==> config.mk <==
export PLATFORM = ihp-sg13g2
export DESIGN_NAME = dma_engine
export DESIGN_NICKNAME = d
export VERILOG_FILES = /design/src/rtl/dma_pkg.sv /design/src/rtl/dma_timeout_cnt.sv /design/src/rtl/dma_engine.sv
export SDC_FILE = /design/constraint.sdc
export NUM_CORES = 1
export LEC_CHECK = 0
export BUFFER_PORTS_ARGS = -buffer_cell sg13g2_buf_4
export CORE_MARGIN = 20
export CORE_UTILIZATION = 54
export CTS_BUF_LIST = sg13g2_buf_4 sg13g2_buf_8 sg13g2_buf_16
export CTS_CLUSTER_SIZE = 8
export DETAILED_ROUTE_END_ITERATION = 6
export PLACE_DENSITY = 0.9
export RECOVER_POWER = 50
export SLEW_MARGIN = 20
export SYNTH_ARGS = -nofsm -noshare
export SYNTH_HDL_FRONTEND = slang
export SYNTH_SLANG_ARGS = --single-unit
==> constraint.sdc <==
create_clock -name clk -period 1.6 [get_ports clk]
set_input_delay 0.08 -clock clk [delete_from_list [all_inputs] [get_ports clk]]
set_output_delay 0.08 -clock clk [all_outputs]
set_load 0.01 [all_outputs]
==> src/rtl/dma_pkg.sv <==
// dma_pkg: shared definitions for the DMA engine.
//   - FSM state encoding (IDLE, RD_REQ, RD_WAIT, WR_REQ)
//   - ADDR_INC: byte stride between consecutive 32-bit words
//   - word_align(): clears the byte-offset bits of an address
package dma_pkg;

    localparam logic [1:0] IDLE    = 2'd0;
    localparam logic [1:0] RD_REQ  = 2'd1;
    localparam logic [1:0] RD_WAIT = 2'd2;
    localparam logic [1:0] WR_REQ  = 2'd3;

    localparam logic [31:0] ADDR_INC = 32'd4;

    function automatic logic [31:0] word_align(input logic [31:0] addr);
        return {addr[31:2], 2'b00};
    endfunction

endpackage

==> src/rtl/dma_timeout_cnt.sv <==
// dma_timeout_cnt: no-progress watchdog for the DMA engine.
// Ports:
//   clk, rst_n  - clock, asynchronous active-low reset
//   en_i        - engine is in an active (non-IDLE) state this cycle
//   clr_i       - engine makes progress (takes a handshake) this cycle
//   expired_o   - this is the TIMEOUT_CYCLES-th consecutive active cycle without progress
module dma_timeout_cnt
    import dma_pkg::*;
#(
    parameter int unsigned TIMEOUT_CYCLES = 1024
) (
    input  logic clk,
    input  logic rst_n,
    input  logic en_i,
    input  logic clr_i,
    output logic expired_o
);

    localparam int unsigned CntW = $clog2(TIMEOUT_CYCLES + 1);
    localparam logic [CntW-1:0] Limit = CntW'(TIMEOUT_CYCLES - 1);

    logic [CntW-1:0] cnt_q, cnt_d;

    // cnt_q holds the number of completed no-progress cycles, so the current
    // cycle is the (cnt_q+1)-th one; the abort fires on the edge ending it.
    always_comb begin
        expired_o = en_i && !clr_i && (cnt_q == Limit);
        cnt_d     = cnt_q + 1'b1;
        if (!en_i || clr_i || expired_o) begin
            cnt_d = '0;
        end
    end

    always_ff @(posedge clk or negedge rst_n) begin
        if (!rst_n) begin
            cnt_q <= '0;
        end else begin
            cnt_q <= cnt_d;
        end
    end

endmodule

==> src/rtl/dma_engine.sv <==
// dma_engine: single-channel word-by-word memory copy engine.
// Ports:
//   clk, rst_n                  - clock, asynchronous active-low reset
//   dma_start, size_dtrans,
//   src_reg, dst_reg            - start pulse and transfer parameters
//   dma_done, dma_err           - completion / timeout-abort status levels
//   rd_req, rd_addr, rd_gnt,
//   rd_valid, rd_data           - read request channel and returned data
//   wr_req, wr_addr, wr_data,
//   wr_gnt                      - write request channel
// All request-side outputs come straight from flops.
module dma_engine
    import dma_pkg::*;
#(
    parameter int unsigned TIMEOUT_CYCLES = 1024
) (
    input  logic        clk,
    input  logic        rst_n,
    input  logic        dma_start,
    input  logic [15:0] size_dtrans,
    input  logic [31:0] src_reg,
    input  logic [31:0] dst_reg,
    output logic        dma_done,
    output logic        dma_err,
    output logic        rd_req,
    output logic [31:0] rd_addr,
    input  logic        rd_gnt,
    input  logic        rd_valid,
    input  logic [31:0] rd_data,
    output logic        wr_req,
    output logic [31:0] wr_addr,
    output logic [31:0] wr_data,
    input  logic        wr_gnt
);

    logic [1:0]  state_q, state_d;
    logic [31:0] src_q, src_d;
    logic [31:0] dst_q, dst_d;
    logic [15:0] cnt_q, cnt_d;
    logic [31:0] buf_q, buf_d;
    logic        rd_req_q, rd_req_d;
    logic        wr_req_q, wr_req_d;
    logic        done_q, done_d;
    logic        err_q, err_d;

    logic        active;
    logic        progress;
    logic        timeout;

    assign active   = (state_q != IDLE);
    assign progress = ((state_q == RD_REQ)  && rd_gnt)   ||
                      ((state_q == RD_WAIT) && rd_valid) ||
                      ((state_q == WR_REQ)  && wr_gnt);

    dma_timeout_cnt #(
        .TIMEOUT_CYCLES(TIMEOUT_CYCLES)
    ) u_timeout_cnt (
        .clk      (clk),
        .rst_n    (rst_n),
        .en_i     (active),
        .clr_i    (progress),
        .expired_o(timeout)
    );

    always_comb begin
        state_d  = state_q;
        src_d    = src_q;
        dst_d    = dst_q;
        cnt_d    = cnt_q;
        buf_d    = buf_q;
        rd_req_d = rd_req_q;
        wr_req_d = wr_req_q;
        done_d   = done_q;
        err_d    = err_q;

        case (state_q)
            IDLE: begin
                if (dma_start) begin
                    src_d  = word_align(src_reg);
                    dst_d  = word_align(dst_reg);
                    cnt_d  = size_dtrans;
                    err_d  = 1'b0;
                    if (size_dtrans == 16'd0) begin
                        done_d = 1'b1;
                    end else begin
                        done_d   = 1'b0;
                        state_d  = RD_REQ;
                        rd_req_d = 1'b1;
                    end
                end
            end
            RD_REQ: begin
                if (rd_gnt) begin
                    src_d    = src_q + ADDR_INC;
                    rd_req_d = 1'b0;
                    state_d  = RD_WAIT;
                end
            end
            RD_WAIT: begin
                if (rd_valid) begin
                    buf_d    = rd_data;
                    wr_req_d = 1'b1;
                    state_d  = WR_REQ;
                end
            end
            WR_REQ: begin
                if (wr_gnt) begin
                    dst_d    = dst_q + ADDR_INC;
                    cnt_d    = cnt_q - 16'd1;
                    wr_req_d = 1'b0;
                    if (cnt_q == 16'd1) begin
                        done_d  = 1'b1;
                        state_d = IDLE;
                    end else begin
                        rd_req_d = 1'b1;
                        state_d  = RD_REQ;
                    end
                end
            end
            default: begin
                state_d = IDLE;
            end
        endcase

        // Timeout only asserts when no handshake happened this cycle, so it
        // never competes with a progress transition above.
        if (timeout) begin
            state_d  = IDLE;
            rd_req_d = 1'b0;
            wr_req_d = 1'b0;
            done_d   = 1'b1;
            err_d    = 1'b1;
        end
    end

    always_ff @(posedge clk or negedge rst_n) begin
        if (!rst_n) begin
            state_q  <= IDLE;
            src_q    <= '0;
            dst_q    <= '0;
            cnt_q    <= '0;
            buf_q    <= '0;
            rd_req_q <= 1'b0;
            wr_req_q <= 1'b0;
            done_q   <= 1'b0;
            err_q    <= 1'b0;
        end else begin
            state_q  <= state_d;
            src_q    <= src_d;
            dst_q    <= dst_d;
            cnt_q    <= cnt_d;
            buf_q    <= buf_d;
            rd_req_q <= rd_req_d;
            wr_req_q <= wr_req_d;
            done_q   <= done_d;
            err_q    <= err_d;
        end
    end

    assign rd_req   = rd_req_q;
    assign rd_addr  = src_q;
    assign wr_req   = wr_req_q;
    assign wr_addr  = dst_q;
    assign wr_data  = buf_q;
    assign dma_done = done_q;
    assign dma_err  = err_q;

endmodule
==> reports/summary.txt, run 1 <==
======================================================================================
Insertion delay of the later-clocked pin in the worst-skew pair .........      0.37 ns
Netlist cell types ......................................................           33
Cell count after synthesis ..............................................          803
Total of warnings raised by yosys .......................................            1
Transition at the pin with the smallest max-transition slack ............    0.6027 ns
Smallest hold slack .....................................................   0.01374 ns
Number of buffers added by the clock tree synthesis step ................           49
Antenna cell count ......................................................            0
Clock power frac ........................................................        0.251
Worst Hold End ..........................................................   rd_addr[8]
Cells traversed along the worst timing path ............................. buf_2 > buf_2 > and2_1 > buf_1 > buf_1 > and2_1 > a21oi_1 > o21ai_1
Max-capacitance violation count .........................................            0
Final-report hold violation count .......................................            0
Worst-path fanout max ...................................................            8
Number of slew-limit violations in the final report .....................            0
Effective utilization at floorplan ......................................       0.5523
Via count normalized by instance count ..................................        7.135
Capturing element type of the critical path .............................     register
Violations in the final reports ......................................... max-fanout violations
Total grt overflow ......................................................            0
Core region area ........................................................  0.02322 mm2
Worst Hold Depth ........................................................            4
Placement row count .....................................................           40
Total wirelength of the detailed-routed design ..........................     43.29 mm
Register share of total power ...........................................        0.420
Setup clock skew after layout ...........................................   0.01267 ns
Type of element launching the critical path .............................     register
Logic gate share of total power .........................................        0.329
Util after Layout .......................................................       0.8201
Y dimension of the die ..................................................     194.1 um
Worst setup slack for register-to-register paths ........................      0.08 ns
Prevailing post-synth register cell .....................................     dfrbpq_1
Top Ports ...............................................................          218
Yosys top cell area share ...............................................       0.4774
Largest net degree at the start of global routing .......................           17
Hold wc startpoint ......................................................   src_reg[8]
Maximum number of buffers from clock root to sink .......................            3
Placer Congestion .......................................................       0.5735
Placed wire-length estimate after detailed placement ....................     26.21 mm
Required time of the critical path ......................................      1.82 ns
Clock tree from TritonCTS ...............................................        built
Cell depth of the worst flop-to-flop path ...............................            8
Post-synthesis sequential area ratio ....................................       0.4774
CTS H-Tree Depth ........................................................            5
Slowest cell on crit path ...............................................        buf_1
Routed vias .............................................................         8583
Post-synth top area cell ................................................     dfrbpq_1
Most frequent cells in the layout ....................................... buf_4, dfrbpq_1, buf_1, dlygate4sd3_1, o21ai_1
Number of register bits inferred by synthesis ...........................          125
Switching Fraction ......................................................       0.3194
Final period utilization ................................................       0.9527
Remaining antenna violation count after routing .........................            0
Final net count .........................................................         1320
Reg-to-Reg End ..........................................................     cnt_q[1]
Number of global-route vias before repair ...............................         8043
Num tapcells ............................................................            0
Root buffer cell ........................................................        buf_8
Relative slew slack .....................................................       0.7596
Maximum vdd ir drop .....................................................     10.43 mV
DR WL/cell ..............................................................     35.98 um
Beginning of the worst register-to-register path ........................   state_q[0]
Initial antenna violation count .........................................            0
Count of port buffers added during placement ............................          209
Most common cell after layout, fill and taps aside ......................        buf_4
Power density over the cells ............................................ 897.8 mW/mm2
Global-route usage over all layers ......................................       0.1506
Count of TritonRoute iterations in the first routing pass ...............            5
Pins over their fanout limit ............................................            1
Reported leakage power ..................................................     477.2 nW
Clock sink count ........................................................          125
Number of setup violations in the final report ..........................            0
Post-Syn Area per Cell ..................................................    15.97 um2
Switching Power .........................................................     5.461 mW
Maximum clock frequency .................................................   0.6560 GHz
WP data arrival .........................................................      1.75 ns
Area Growth Syn to Fin ..................................................       48.47%
Crit-path max cell delay ................................................      0.23 ns
Netlist Area Pre-Place ..................................................  0.01283 mm2
DRC Markers .............................................................            0
Shortest clock period the worst path allows after layout ................     1.524 ns
Die outline area ........................................................  0.03768 mm2
Critical path class ..................................................... register to register
Wire length of the first global-routing pass ............................     63.05 mm
First-iteration detailed-routing DRC count ..............................          937
Total of fill cells in the finished design ..............................          738
Hold WC Path Type ....................................................... input pin to register
Total internal power ....................................................     11.64 mW
Chip width ..............................................................     194.1 um
Status .................................................................. finished with violations
Proportion of layout cells with a drive suffix above 1 ..................       0.1987
Clock slew at the register clock pins of the worst setup and hold paths .      0.02 ns
Most area-consuming cells after synthesis ............................... dfrbpq_1, o21ai_1, mux2_1
======================================================================================
[cell type report]
type                       count  area (um2)  area share
sequential                   125        6124      0.3215
inverter                      46       250.4     0.01315
clock buffer                  49        1504     0.07897
multi-input combinational    558        5766      0.3028
tie                            4       29.03    0.001524
timing repair buffer         418        5356      0.2812
clock inverter                 3       16.33   0.0008574
[cells in the mapped netlist, types with 6 or more instances]
master    count
inv_1        46
a21oi_1      54
or4_1         6
and4_1       15
xnor2_1       7
a21o_1       18
and2_1       19
nand3_1      41
nand4_1      35
buf_2        31
a221oi_1     16
o21ai_1      90
or2_1         8
and3_1        8
nand2b_1     19
nor2_1       55
nor4_1       19
buf_1        34
nand2_1      47
dfrbpq_1    125
nor3_1       23
mux2_1       35
a22oi_1      24
[critical path: cells and delay by family, from the launching register on]
family	cells	cell delay [ns]
simple gates	2	0.34
flops	1	0.18
buf+inv	4	0.73
compound gates	2	0.15
[power by group through the flow]
stage | Combinational (mW) | Sequential [mW] | Clock, mW
2_1_floorplan | 2.73 | 7.00 | 0
3_3_place_gp | 5.21 | 7.02 | 0
3_5_place_dp | 5.36 | 7.10 | 0
4_1_cts | 5.63 | 7.10 | 4.20
5_1_grt | 6.04 | 7.29 | 4.43
6_report | 5.62 | 7.19 | 4.29
[registers in the layout (all words and copies together), names as in the netlist]
signal	cells
dma_done	1
rd_req	1
dma_err	1
rd_addr	30
wr_data	32
state_q	2
wr_req	1
cnt_q	16
u_timeout_cnt.cnt_q	11
wr_addr	30
[worst max path at each step]
stage               startpoint          end  slack, ns  cells after the start
finish              state_q[0]     cnt_q[1]       0.08                      8
global route        rd_addr[6]  rd_addr[26]      -0.01                      7
CTS                  dma_start  wr_addr[29]       0.14                      7
detailed placement  state_q[0]     cnt_q[1]       0.19                      8
global placement    rd_addr[6]  rd_addr[16]       0.22                      7
floorplan           wr_addr[2]  wr_addr[23]       0.29                      8
[cells by family (layout without fill, tap and decap cells)]
group	after synthesis	in the layout	share of synthesized area
XOR/XNOR	9	9	0.01018
buffers and inverters	119	516	0.07257
other	1	4	0.0005658
AO/OA/AOI/OAI	203	203	0.1592
flip-flops	125	125	0.4774
AND/OR/NAND/NOR	311	311	0.2306
multiplexers	35	35	0.04951
[per-layer routing]
metal	GRT usage	wire length, um	vias up
Metal5	0	54	-
Metal4	0.02430	4917	14
Metal3	0.1912	16020	666
Metal2	0.4151	22300	4123
Metal1	-	-	3780
[through the flow]
| stage | setup TNS, ns | area [um2] | std cells | power (mW) | setup WS [ns] |
|---|---|---|---|---|---|
| 5_1_grt | -0.01194 | 19050 | 1203 | 17.76 | -0.01194 |
| 3_3_place_gp | 0 | 16120 | 1047 | 12.23 | 0.2183 |
| 4_1_cts | 0 | 19330 | 1202 | 16.94 | 0.1404 |
| 2_1_floorplan | 0 | 12850 | 806 | 9.727 | 0.2934 |
| 6_report | 0 | 19050 | 1203 | 17.10 | 0.07571 |
| 3_5_place_dp | 0 | 16120 | 1047 | 12.46 | 0.1937 |
[what timing repair did]
item,in CTS,in global routing
endpoints found under the setup margin,0,5
gates resized for setup,0,2
setup buffers,0,1
hold buffers,103,0
hold endpoints to repair,102,0
No activity file was read; power rests on OpenSTA's default activity.
==> inputs of run 2 (changes only) <==
--- a/config.mk
+++ b/config.mk
@@ -12,7 +12,7 @@
 export CTS_CLUSTER_SIZE = 8
 export DETAILED_ROUTE_END_ITERATION = 6
 export PLACE_DENSITY = 0.9
-export RECOVER_POWER = 50
+export RECOVER_POWER = 25
 export SLEW_MARGIN = 20
 export SYNTH_ARGS = -nofsm -noshare
 export SYNTH_HDL_FRONTEND = slang
==> reports/summary.txt, run 2 (synthesis results as in run 1) <==
======================================================================================
Status .................................................................. finished with violations
Violations in the final reports ......................................... max-fanout violations
Routed vias .............................................................         8586   +0.035%
Area Growth Syn to Fin ..................................................       50.68%
Antenna cell count ......................................................            0   unchanged
Number of buffers added by the clock tree synthesis step ................           49   unchanged
Maximum clock frequency .................................................   0.6584 GHz   +0.35%
Worst setup slack for register-to-register paths ........................      0.08 ns   about the same
Num tapcells ............................................................            0   unchanged
Largest net degree at the start of global routing .......................           17   unchanged
Final period utilization ................................................       0.9493   -0.003350
Via count normalized by instance count ..................................        7.137   about the same
Count of TritonRoute iterations in the first routing pass ...............            5   unchanged
Setup clock skew after layout ...........................................   0.01389 ns   +0.001221 ns
Top Ports ...............................................................          218   unchanged
Transition at the pin with the smallest max-transition slack ............    0.6022 ns   -0.0005400 ns
Type of element launching the critical path .............................     register
WP data arrival .........................................................      1.74 ns   about the same
Total power .............................................................     17.44 mW   +2.0%
Power density over the cells ............................................ 902.1 mW/mm2   +0.48%
Worst-path fanout max ...................................................            8   unchanged
Metal3 Routed Length ....................................................     16.05 mm   +0.17%
Most common cell after layout, fill and taps aside ......................        buf_4
Reported leakage power ..................................................     470.2 nW   -1.5%
Max-capacitance violation count .........................................            0   unchanged
Insertion delay of the later-clocked pin in the worst-skew pair .........      0.37 ns   about the same
First-iteration detailed-routing DRC count ..............................          864   -7.8%
Count of port buffers added during placement ............................          209   unchanged
Wire length of the first global-routing pass ............................     63.05 mm   unchanged
CTS H-Tree Depth ........................................................            5   unchanged
Number of slew-limit violations in the final report .....................            0   unchanged
Maximum vdd ir drop .....................................................     10.45 mV   +0.24%
Number of flip-flops in the largest register ............................           32   unchanged
Final-report hold violation count .......................................            0   unchanged
Most frequent cells in the layout ....................................... buf_4, dfrbpq_1, dlygate4sd3_1, o21ai_1, buf_1
Required time of the critical path ......................................      1.82 ns   about the same
Core region area ........................................................  0.02322 mm2   unchanged
Critical path class ..................................................... register to register
Util after Layout .......................................................       0.8323   +0.01219
Clock tree from TritonCTS ...............................................        built
Proportion of layout cells with a drive suffix above 1 ..................       0.2377   +0.03907
Remaining antenna violation count after routing .........................            0   unchanged
Effective utilization at floorplan ......................................       0.5523   unchanged
Placed wire-length estimate after detailed placement ....................     26.21 mm   unchanged
Global-route usage over all layers ......................................       0.1506   unchanged
DRC Markers .............................................................            0   unchanged
Total wirelength of the detailed-routed design ..........................     43.36 mm   +0.17%
Multi-input logic area .................................................. 0.005766 mm2   unchanged
Number of global-route vias before repair ...............................         8043   unchanged
Clock sink count ........................................................          125   unchanged
Capturing element type of the critical path .............................     register
Sequential cell area .................................................... 0.006124 mm2   unchanged
Clock slew at the register clock pins of the worst setup and hold paths .      0.02 ns   about the same
Maximum number of buffers from clock root to sink .......................            3   unchanged
Final net count .........................................................         1320   unchanged
Pins over their fanout limit ............................................            1   unchanged
Total of fill cells in the finished design ..............................          712   -3.5%
Root buffer cell ........................................................        buf_8
Number of setup violations in the final report ..........................            0   unchanged
Placement row count .....................................................           40   unchanged
Metal4 wirelength from detailed routing .................................     4.849 mm   -1.4%
Shortest clock period the worst path allows after layout ................     1.519 ns   -0.005361 ns
Relative slew slack .....................................................       0.7598   about the same
Chip width ..............................................................     194.1 um   unchanged
Hold WC Path Type ....................................................... input pin to register
Die outline area ........................................................  0.03768 mm2   unchanged
Placer Congestion .......................................................       0.5735   unchanged
Initial antenna violation count .........................................            0   unchanged
Wire length the detailed router placed on Metal2 ........................     22.40 mm   +0.49%
Max Used Layer ..........................................................       Metal5
Total grt overflow ......................................................            0   unchanged
Y dimension of the die ..................................................     194.1 um   unchanged
DR WL/cell ..............................................................     36.04 um   +0.17%
Final setup TNS .........................................................         0 ns   unchanged
======================================================================================
## run 2: cell types whose count changed in the layout (fill, tap and decap cells not counted), sizes merged
cell | before | now
buf | 356 | 364
dlygate4sd2 | 8 | 0
## run 2: worst max-delay path, cell delays in order, from the launching register on
cell and delay, ns:
dfrbpq_1 0.18, buf_2 0.14, buf_2 0.14, and2_1 0.21, buf_1 0.23, buf_1 0.22, and2_1 0.13, a21oi_1 0.04
o21ai_1 0.11
## run 2: what timing repair did
| item | in CTS | in global routing |
|---|---|---|
| setup buffers | 0 | 1 |
| hold endpoints to repair | 102 | 0 |
| gates resized for setup | 0 | 2 |
| setup endpoints to repair | 0 | 5 |
| hold buffers | 103 | 0 |
## run 2: worst paths after layout
kind                       startpoint          end  cells past startpoint
setup / recovery           state_q[0]     cnt_q[1]                      8
hold / removal             src_reg[8]   rd_addr[8]                      4
setup reg to reg           state_q[0]     cnt_q[1]                      8
hold reg to reg             cnt_q[14]    cnt_q[14]                      2
max in group asynchronous       rst_n  rd_addr[28]                      4
min in group asynchronous       rst_n  wr_addr[13]                      2
## run 2: cell type report
cell class	instances	area share
clock inverter	3	0.0008448
clock buffer	49	0.07782
tie	4	0.001502
inverter	46	0.01295
sequential	125	0.3168
multi-input combinational	558	0.2983
timing repair buffer	418	0.2917
## run 2: metal layers
layer / vias up / track usage
Metal1: 3780 / -
Metal2: 4124 / 0.4151
Metal3: 665 / 0.1912
Metal4: 17 / 0.02430
Metal5: - / 0
## run 2: metrics by stage
stage | std cells | instance area [um2] | hold WS, ns | setup WS (ns)
after floorplan | 806 | 12850 | 0.1608 | 0.2934
after global placement | 1047 | 16120 | 0.2604 | 0.2183
after detailed placement | 1047 | 16120 | 0.2625 | 0.1937
after CTS | 1202 | 19330 | 0.004848 | 0.1404
after global routing | 1203 | 19330 | 0.01357 | -0.01194
final | 1203 | 19330 | 0.01187 | 0.08107
## run 2: power breakdown
group          total [mW]  switching [mW]  internal [mW]
Clock                4.29            1.33           2.97
Sequential           7.22            1.07           6.15
Combinational        5.92            3.11           2.81
Total                17.4            5.50           11.9
